[config.mk]
export PLATFORM = asap7
export DESIGN_NAME = hazard_ctrl
export DESIGN_NICKNAME = d
export VERILOG_FILES = /design/src/rtl/hazard_ctrl.sv
export SDC_FILE = /design/constraint.sdc
export NUM_CORES = 1
export LEC_CHECK = 0
export BUFFER_PORTS_ARGS = -buffer_cell BUFx4_ASAP7_75t_R
export CORE_ASPECT_RATIO = 1.25
export CORE_MARGIN = 1
export CORE_UTILIZATION = 52
export CORNER = TC
export CTS_CLUSTER_SIZE = 14
export DETAILED_ROUTE_END_ITERATION = 7
export PLACE_DENSITY = 0.86
export SETUP_SLACK_MARGIN = 30.0
export SLEW_MARGIN = 20
export SYNTH_ARGS = -nofsm -noshare
export SYNTH_HDL_FRONTEND = slang
export SYNTH_SLANG_ARGS = --single-unit
export TNS_END_PERCENT = 100
[constraint.sdc]
# times in ps, capacitances in fF
create_clock -name clk -period 385 [get_ports clk]
set_input_delay 77 -clock clk [delete_from_list [all_inputs] [get_ports clk]]
set_output_delay 77 -clock clk [all_outputs]
set_load 1 [all_outputs]
[src/rtl/hazard_ctrl.sv]
// Pipeline hazard controller: branch/jump redirect, load-use stall and data-memory
// handshake hold with a 15-cycle timeout, sticky error flag and saturating redirect count.
module hazard_ctrl (
  input  logic        clk,
  input  logic        rst_n,
  input  logic        memwr_m,
  input  logic        memrd_m,
  input  logic        bbne_m,
  input  logic        bbeq_m,
  input  logic        bblez_m,
  input  logic        bbgtz_m,
  input  logic        jump_m,
  input  logic        zero_m,
  input  logic        neg_m,
  input  logic        memrd_e,
  input  logic [4:0]  rt_e,
  input  logic [4:0]  rs_d,
  input  logic [4:0]  rt_d,
  input  logic        dmem_ack,
  output logic        pc_we,
  output logic        ifid_we,
  output logic        ifid_flush,
  output logic        idex_flush,
  output logic        exmem_flush,
  output logic        pipe_hold,
  output logic        pc_src,
  output logic        dmem_req,
  output logic        mem_err,
  output logic [15:0] flush_cnt
);

  typedef enum logic {RUN = 1'b0, MEM_WAIT = 1'b1} state_t;

  state_t      state_q, state_d;
  logic [3:0]  wait_cnt_q, wait_cnt_d;
  logic        mem_err_q;
  logic [15:0] flush_cnt_q;
  logic        taken, loaduse, hold, timeout, redirect;

  assign taken = jump_m | (bbeq_m & zero_m) | (bbne_m & ~zero_m) |
                 (bblez_m & (zero_m | neg_m)) | (bbgtz_m & ~zero_m & ~neg_m);
  assign loaduse = memrd_e & (rt_e != 5'd0) & ((rt_e == rs_d) | (rt_e == rt_d));

  always_comb begin
    state_d     = state_q;
    wait_cnt_d  = wait_cnt_q;
    hold        = 1'b0;
    timeout     = 1'b0;
    redirect    = 1'b0;
    dmem_req    = 1'b0;
    pc_we       = 1'b0;
    ifid_we     = 1'b0;
    ifid_flush  = 1'b0;
    idex_flush  = 1'b0;
    exmem_flush = 1'b0;
    pipe_hold   = 1'b0;
    pc_src      = 1'b0;
    if (!rst_n) begin
      // Reset drains every pipeline register and freezes fetch.
      ifid_flush  = 1'b1;
      idex_flush  = 1'b1;
      exmem_flush = 1'b1;
    end else begin
      dmem_req = (state_q == MEM_WAIT) | memrd_m | memwr_m;
      case (state_q)
        RUN: begin
          if (dmem_req && !dmem_ack) begin
            hold       = 1'b1;
            state_d    = MEM_WAIT;
            wait_cnt_d = 4'd0;
          end
        end
        MEM_WAIT: begin
          if (dmem_ack) begin
            state_d = RUN;
          end else if (wait_cnt_q == 4'd14) begin
            timeout = 1'b1;
            state_d = RUN;
          end else begin
            hold       = 1'b1;
            wait_cnt_d = wait_cnt_q + 4'd1;
          end
        end
        default: state_d = RUN;
      endcase

      // Memory hold outranks redirect, which outranks the load-use bubble.
      if (hold) begin
        pipe_hold = 1'b1;
      end else if (taken) begin
        redirect    = 1'b1;
        pc_src      = 1'b1;
        ifid_flush  = 1'b1;
        idex_flush  = 1'b1;
        exmem_flush = 1'b1;
        pc_we       = 1'b1;
        ifid_we     = 1'b1;
      end else if (loaduse) begin
        idex_flush = 1'b1;
      end else begin
        pc_we   = 1'b1;
        ifid_we = 1'b1;
      end
    end
  end

  always_ff @(posedge clk or negedge rst_n) begin
    if (!rst_n) begin
      state_q     <= RUN;
      wait_cnt_q  <= 4'd0;
      mem_err_q   <= 1'b0;
      flush_cnt_q <= 16'd0;
    end else begin
      state_q    <= state_d;
      wait_cnt_q <= wait_cnt_d;
      if (timeout) mem_err_q <= 1'b1;
      if (redirect && flush_cnt_q != 16'hFFFF) flush_cnt_q <= flush_cnt_q + 16'd1;
    end
  end

  assign mem_err   = mem_err_q;
  assign flush_cnt = flush_cnt_q;

endmodule

# After elaboration in Yosys (flattened, before gate mapping)
# Index checks and enable logic that the tools add are counted.
# classes
eq_ne	7
reduce_logical	5
addsub	2
n_mux	28
bitwise_logic	18
# ops
operator	n
two-way mux 1 bit	23
adder 16 x 1 -> 16 bit, second input constant	1
!= test 16 bit, second input constant	1
two-way mux 4 bit	3
equality test 5 bit	2
OR 1 bit	8
one-hot mux 4 bit (2 select lines)	1
bitwise AND 1 bit	7
!= test 2 bit, second input constant	3
nonzero test 5 bit	1
adder 4 x 1 -> 4 bit, second input constant	1
equality test 4 bit, second input constant	1
AND reduction 4 bit	1
inverter 1 bit	3
logical AND 1 bit	2
one-hot mux 1 bit (2 select lines)	1
logical NOT 1 bit	1
# word_totals
wordCells	64
reg_bits	22
output_inout_bits	25

# Logic depth before layout (Yosys ltp)
# Gate-level depths: netlist of the first run.
# depth
word_depth	9
depth_mapped	8
depth_no_buf	8

# Least setup slack after synthesis of the first run
# OpenSTA, ideal clock, no wires.
# synth_path
kind	register to register
startpoint	register flush_cnt_q[2], in the netlist flush_cnt[2]
endpoint	register flush_cnt_q[9], in the netlist flush_cnt[9]
setup_ps	25.6
path_stages_with_launch	8
path_slack_ps	61.7
arrival_time_ps	297.7
path_cell_list	DFFASRHQNx1 OR5x2 OR4x2 NOR2x1 OR3x2 BUFx12f OR3x1 XNOR2x1
# synth_via
elab_chain_len	2
word_cells_on_any_way	3
# synth_lines
item	line_no	source
start: declaration	37	logic [15:0] flush_cnt_q;
start signal: assignment	117	if (redirect && flush_cnt_q != 16'hFFFF) flush_cnt_q <= flush_cnt_q + 16'd1;
branches (longest 2 deep; another with adder 16 x 1 -> 16 bit)	-	
# Several ways; the timed one is not identified.
# A chain may end at the register's enable or synchronous reset.

# Final worst setup path of the first run
# layout_path
startpoint	register wait_cnt_q[3]
endpoint	output port pc_src
# layout_via
elab_chain_len	7
# layout_lines
item	line_no	source
start: declaration	35	logic [3:0] wait_cnt_q, wait_cnt_d;
start signal: assignment	115	wait_cnt_q <= wait_cnt_d;
equality test 4 bit	76	end else if (wait_cnt_q == 4'd14) begin
two-way mux 1 bit	76	
two-way mux 1 bit	74	if (dmem_ack) begin
one-hot mux 1 bit (2 select lines)	65	case (state_q)
two-way mux 1 bit	58	if (!rst_n) begin
two-way mux 1 bit	88	if (hold) begin
two-way mux 1 bit	58	
end: declaration	26	output logic pc_src,
# Every way passes these cells. The select of a mux whose other input is x is not followed.

==> results.py, run 1 <==
metrics = {
    "timing": {
        "skew_ps": 4.71,
        "slew_headroom": 0.788,
        "rsz0062_at_grt": "true",
        "finalMaxSlewViolations": 0,
        "max_clock_freq_mhz": 2800,
        "finalHoldViolCount": 0,
        "post-route-period-util": 0.926,
        "setup_viol": 0,
        "timing.final.ws_setup_ps": 28.4,
        "fin_crit_ps": 357,
        "fin_setup_tns_ps": 0,
        "tightest_slew_ps": 67.7,
    },
    "layout": {
        "multiInputGateArea_um2": 10.5,
        "seq_area_um2": 8.34,
        "final_cell_mix": "BUFx4 (49), INVx1 (26), DFFASRHQNx1 (22), TIEHIx1 (22), BUFx3 (15)",
        "nNetsFinal": 261,
        "fill_cells": 193,
        "mostFrequentLayoutCell": "BUFx4",
        "syn2layout_area_growth_pct": 43.2,
        "n_antenna_cell": 0,
        "drive_gt1_frac": 0.448,
    },
    "clock_network": {
        "clock_sinks": 22,
        "h-tree-depth": 1,
        "numCtsBuffers": 3,
        "clk_root_buffer_cell": "BUFx2",
        "cts_tree": "built",
        "path_clk_slew_ps": 37,
        "clockBufferDepth": 2,
        "clk_latency_ps": 47,
    },
    "setup_path": {
        "worst-path-max-fanout": 4,
        "cp_top_family": "simple AND/OR/NAND/NOR gates",
        "arrival_ps": 280,
        "worstSetupPathType": "register to output pin",
        "end_kind": "output pin",
        "critPathSlowestCell": "DFFASRHQNx1",
        "cp_data_required_time_ps": 308,
        "path_cells": "OR5x1 > AO21x2 > OR2x2 > INVx2 > BUFx4",
        "start_kind": "register",
        "cp.buffers_inverters": 2,
        "crit_path_max_incr_delay_ps": 78,
    },
    "detailed_routing": {
        "drtPass1Iterations": 2,
        "wl_m4_um": 68,
        "drt_wl_total_um": 438,
        "wl_per_cell_um": 1.55,
        "vias": 1587,
        "wl_m2_um": 127,
        "top_layer_used": "M5",
        "m3_length_um": 232,
        "drt-initial-drc-count": 26,
        "drc_errors": 0,
        "antenna_left": 0,
        "vias_per_cell": 5.63,
    },
    "flow_run": {
        "cap_violations": 0,
    },
    "place": {
        "post-place-ws_ps": 44.7,
        "place.gp.congestion": 0.514,
        "port_buffers": 52,
        "dp_hpwl_um": 358,
    },
    "power": {
        "power.density_nw_per_um2": 9280,
        "pwr-share-clk": 0.134,
        "swShare": 0.338,
        "peakVddDrop_v": 0.00583,
        "p_sw_uw": 92.8,
        "pwr-share-comb": 0.466,
        "p_int_uw": 182,
        "power_frac_seq": 0.399,
        "power_leakage_uw": 0.0224,
    },
    "logic_synthesis": {
        "syn_inst": 144,
        "synth_top_cell_area_share": 0.403,
        "yosys_warnings": 1,
        "synth.area.top_cells": "DFFASRHQNx1 (40%), XNOR2x2 (9.3%), XNOR2x1 (7.6%), INVx1 (5.7%), NOR2x1 (4.2%)",
        "synth_cell_types": 31,
        "yosysSeqAreaShare": 0.403,
        "synth_area_per_cell_um2": 0.144,
        "synthesis.area_um2": 20.7,
        "synth_seq_cells": 22,
        "yosysTopAreaCell": "DFFASRHQNx1",
    },
    "floorplanning": {
        "chipHeight_um": 9.05,
        "start_util": 0.551,
        "num_rows": 25,
        "die_area_um2": 69.1,
        "die-width_um": 7.64,
        "pin_count": 53,
        "core-area_um2": 37.5,
    },
    "worst_hold_path": {
        "hp-class": "input port to asynchronous set/reset pin",
    },
    "grt": {
        "grt_usage": 0.0780,
        "grt-ovfl-total": 0,
        "first_global_vias": 1568,
        "grt_max_degree": 23,
        "grt_pass1_wl_um": 697,
    },
    "outcome": {
        "status": "finished clean",
    },
}
-- power groups by stage --
| stage | Sequential [uW] | Combinational, uW | Clock, uW |
|---|---|---|---|
| 6_report | 110 | 128 | 36.9 |
| 5_1_grt | 111 | 134 | 38.8 |
| 4_1_cts | 111 | 118 | 36.9 |
| 3_5_place_dp | 114 | 115 | 0 |
| 3_3_place_gp | 113 | 112 | 0 |
| 2_1_floorplan | 114 | 62.1 | 0 |
-- worst reg2reg max path: stages, from the launching register on --
cell         delay (ps)
DFFASRHQNx1          78
OR5x1                60
AO21x2               32
BUFx3                20
OR3x2                57
OR5x1                60
XNOR2x1              15
-- cells by family after synthesis --
| logic type | count (synthesis) | synth area share |
|---|---|---|
| xor gates and xnor gates | 21 | 0.169 |
| other | 1 | 0.00212 |
| DFF | 22 | 0.403 |
| buffers and inverters | 32 | 0.0867 |
| AOI/OAI and AO/OA | 23 | 0.122 |
| and+or+nand+nor | 45 | 0.217 |
-- final timing paths --
path / start / to / slack, ps / cells past startpoint
worst max-delay path: wait_cnt_q[3] / pc_src / 28 / 5
worst min-delay path: rst_n / flush_cnt[1] / 49 / 2
worst max register to register: wait_cnt_q[3] / flush_cnt[4] / 49 / 6
worst min register to register: mem_err / mem_err / 54 / 1
max in group asynchronous: rst_n / flush_cnt[15] / 312 / 2
min in group clk: dmem_ack / mem_err / 51 / 3
-- flip-flops by register name, summed over array words and instances (netlist names) --
register and flops:
flush_cnt 16, mem_err 1, state_q 1, wait_cnt_q 4
-- metrics by stage --
step	hold WS [ps]	power, uW	std cells	util	cell area, um^2
after global placement	56.2	225	267	0.750	28.2
after CTS	50.4	266	276	0.773	29.0
after global routing	48.7	284	282	0.788	29.6
after detailed placement	57.6	229	267	0.750	28.2
final	48.6	275	282	0.788	29.6
after floorplan	53.7	176	165	-	21.6
-- timing repair --
item / CTS / global route
hold buffers: 0 / 0
setup buffers: 5 / 6
pin swaps: 4 / 4
setup endpoints to repair: 7 / 5
gates resized for setup: 3 / 3
-- layer usage --
| metal | track usage | up-vias |
|---|---|---|
| M6 | 0 | 0 |
| M3 | 0.169 | 132 |
| M2 | 0.144 | 824 |
| M5 | 0.0180 | 0 |
| M1 | - | 615 |
| M7 | 0 | - |
| M4 | 0.0483 | 16 |
-- synth_stat cells, drive strengths merged --
cell,instances
AND3,1
XNOR2,21
AND2,3
AND5,2
OAI21,2
NOR3,2
AOI21,3
TIEHI,1
OR4,7
INV,28
DFFASRHQN,22
AOI221,1
AO21,8
OA21,5
OA211,1
AO32,1
OR3,9
BUF,4
NOR2,10
AO221,1
OR5,5
NAND2,3
OR2,3
AOI22,1
-- final cells by class --
class | count | area share
clock buffer | 4 | 0.0133
inverter | 28 | 0.0429
multi-input combinational | 89 | 0.355
sequential | 22 | 0.282
tap | 50 | 0.0493
tie | 22 | 0.0325
timing repair buffer | 67 | 0.225
(Power assumes the default switching activity.)
==> run 2: changes to the inputs <==
- ABC_AREA: unset -> 1
- CORE_UTILIZATION: 52 -> 54
- CTS_BUF_LIST: unset -> BUFx8_ASAP7_75t_R BUFx16f_ASAP7_75t_R
==> results.py, run 2 <==
metrics = {
    "outcome": {
        "status": "finished clean",
    },
    "setup_path": {
        "end_kind": "output pin",
        "cp_data_required_time_ps": 308,
        "worstSetupPathType": "register to output pin",
        "start_kind": "register",
        "r2r_start": "state_q",
        "timing.rr.end": "flush_cnt[12]",
        "worst-path-max-fanout": 4,
        "ff2ff_path_depth": 9,
        "reg2reg_setup_slack_ps": 60,
        "arrival_ps": 274,
    },
    "place": {
        "placed_cells": 325,
        "port_buffers": 52,
        "dp_hpwl_um": 380,
        "place.gp.congestion": 0.527,
    },
    "layout": {
        "seq_area_um2": 8.34,
        "nNetsFinal": 311,
        "mostFrequentLayoutCell": "BUFx4",
        "n_antenna_cell": 0,
        "multiInputGateArea_um2": 15.7,
        "largest_register_ffs": 16,
        "final_cell_mix": "BUFx4 (52), INVx1 (28), NAND2x1 (23), NOR2x1 (23)",
        "drive_gt1_frac": 0.433,
        "fill_cells": 251,
        "syn2layout_area_growth_pct": 33.9,
        "final_util": 0.754,
        "layout.cells.non_filler": 338,
    },
    "grt": {
        "grt_max_degree": 23,
        "grt-ovfl-total": 0,
        "grt_usage": 0.0735,
        "first_global_vias": 1954,
        "grt_pass1_wl_um": 779,
    },
    "timing": {
        "slew_headroom": 0.631,
        "skew_ps": 2.73,
        "finalHoldViolCount": 0,
        "rsz0062_at_grt": "true",
        "fin_setup_tns_ps": 0,
        "max_clock_freq_mhz": 2850,
        "tightest_slew_ps": 118,
        "setup_viol": 0,
        "finalMaxSlewViolations": 0,
        "fin_crit_ps": 351,
        "post-route-period-util": 0.911,
    },
    "power": {
        "peakVddDrop_v": 0.00186,
        "power_leakage_uw": 0.0291,
        "p_sw_uw": 83.1,
        "power.density_nw_per_um2": 6440,
        "pwr-share-comb": 0.466,
        "power_frac_seq": 0.312,
        "pwr-share-clk": 0.221,
        "swShare": 0.365,
        "p_int_uw": 145,
    },
    "clock_network": {
        "path_clk_slew_ps": 18,
        "clk_root_buffer_cell": "BUFx8",
        "h-tree-depth": 1,
        "clock_sinks": 22,
        "cts_hold_repair.buffers": 0,
        "cts_tree": "built",
        "numCtsBuffers": 3,
        "clk_latency_ps": 46,
        "clockBufferDepth": 2,
    },
    "logic_synthesis": {
        "synth.most_common_cell": "INVx1",
        "ys.flop_type": "DFFASRHQNx1",
        "yosysTopAreaCell": "DFFASRHQNx1",
        "syn_inst": 197,
        "synthesis.area_um2": 26.4,
        "yosys_warnings": 1,
        "synth_area_per_cell_um2": 0.134,
        "async_flop_share": 1.00,
        "synth_cell_types": 27,
        "yosysSeqAreaShare": 0.316,
        "synth_seq_cells": 22,
        "synth.area.top_cells": "DFFASRHQNx1 (32%), XOR2x2 (9.7%), NAND2x1 (7.6%), NOR2x1 (7.6%), NAND2x2 (6.6%)",
        "synthTopCellsByCount": "INVx1 (28), NAND2x1 (23), NOR2x1 (23)",
        "synth_top_cell_area_share": 0.316,
    },
    "floorplanning": {
        "die_area_um2": 81.1,
        "core-area_um2": 46.9,
        "die-width_um": 8.26,
        "chipHeight_um": 9.82,
        "pin_count": 53,
        "start_util": 0.563,
        "num_rows": 28,
    },
    "detailed_routing": {
        "drt_wl_total_um": 450,
        "vias_per_cell": 5.41,
        "vias": 1828,
        "antenna_left": 0,
        "drt-initial-drc-count": 28,
        "wl_per_cell_um": 1.33,
        "drc_errors": 0,
        "drtPass1Iterations": 2,
    },
    "worst_hold_path": {
        "hp-class": "register to register",
        "hold_end": "flush_cnt[14]",
        "min-delay-start": "flush_cnt[14]",
        "min_delay_path_depth": 1,
    },
    "flow_run": {
        "cap_violations": 0,
    },
}
-- run 2: area by class of cell --
| class | count | area share |
|---|---|---|
| inverters | 35 | 0.0482 |
| repair buffers | 65 | 0.182 |
| clock buffers | 3 | 0.0148 |
| well taps | 56 | 0.0461 |
| tie cells | 22 | 0.0272 |
| clock inverters | 1 | 0.00206 |
| multi-input cells | 134 | 0.444 |
| flip-flops and latches | 22 | 0.236 |
-- run 2: what timing repair did --
item,4_1_cts,5_1_grt
pin swaps,1,2
setup buffers,7,2
resized for setup,0,0
endpoints found under the hold margin,0,0
gates cloned,0,0
endpoints found under the setup margin,4,2
-- run 2: how the worst max path moves through the flow --
stage / startpoint / end / depth (start not counted)
floorplan: wait_cnt_q[0] / ifid_flush / 7
global placement: rt_e[1] / idex_flush / 9
detailed placement: flush_cnt[0] / flush_cnt[12] / 8
CTS: state_q / pc_we / 7
global route: state_q / pc_we / 7
finish: state_q / ifid_we / 7
-- run 2: metrics by stage --
stage	power (uW)	setup slack [ps]	hold WS, ps	instance area, um^2
2_1_floorplan	142	77.6	54.0	27.3
3_3_place_gp	175	57.7	56.8	34.0
3_5_place_dp	175	56.4	57.0	34.0
4_1_cts	228	32.3	56.4	35.2
5_1_grt	235	25.4	60.8	35.4
6_report	228	34.3	56.4	35.4
-- run 2: logic make-up (layout without fill, tap and decap cells) --
logic type	Yosys count	in the layout	share of synthesized area
and+or+nand+nor	74	74	0.303
buffers and inverters	40	104	0.0883
AOI/OAI and AO/OA	37	37	0.151
xor gates and xnor gates	23	23	0.140
DFF	22	22	0.316
other	1	22	0.00166
-- run 2: critical path: stages (launching register included) --
cell         delay [ps]
DFFASRHQNx1          84
INVx3                21
NOR2x2               13
AOI21x1              16
AOI21x1              18
NAND2x2              26
OAI21x1              18
BUFx4                29
-- run 2: layer usage --
metal	wire (um)	global-route usage
M5	18	0.0257
M7	0	0
M4	49	0.0360
M3	229	0.159
M6	0	0
M2	152	0.136
-- run 2: power groups by stage --
stage	registers (uW)	logic, uW	clock network, uW
2_1_floorplan	72.5	69.8	0
3_3_place_gp	73.6	101	0
3_5_place_dp	73.7	101	0
4_1_cts	71.2	106	50.8
5_1_grt	72.0	111	52.6
6_report	71.2	106	50.4
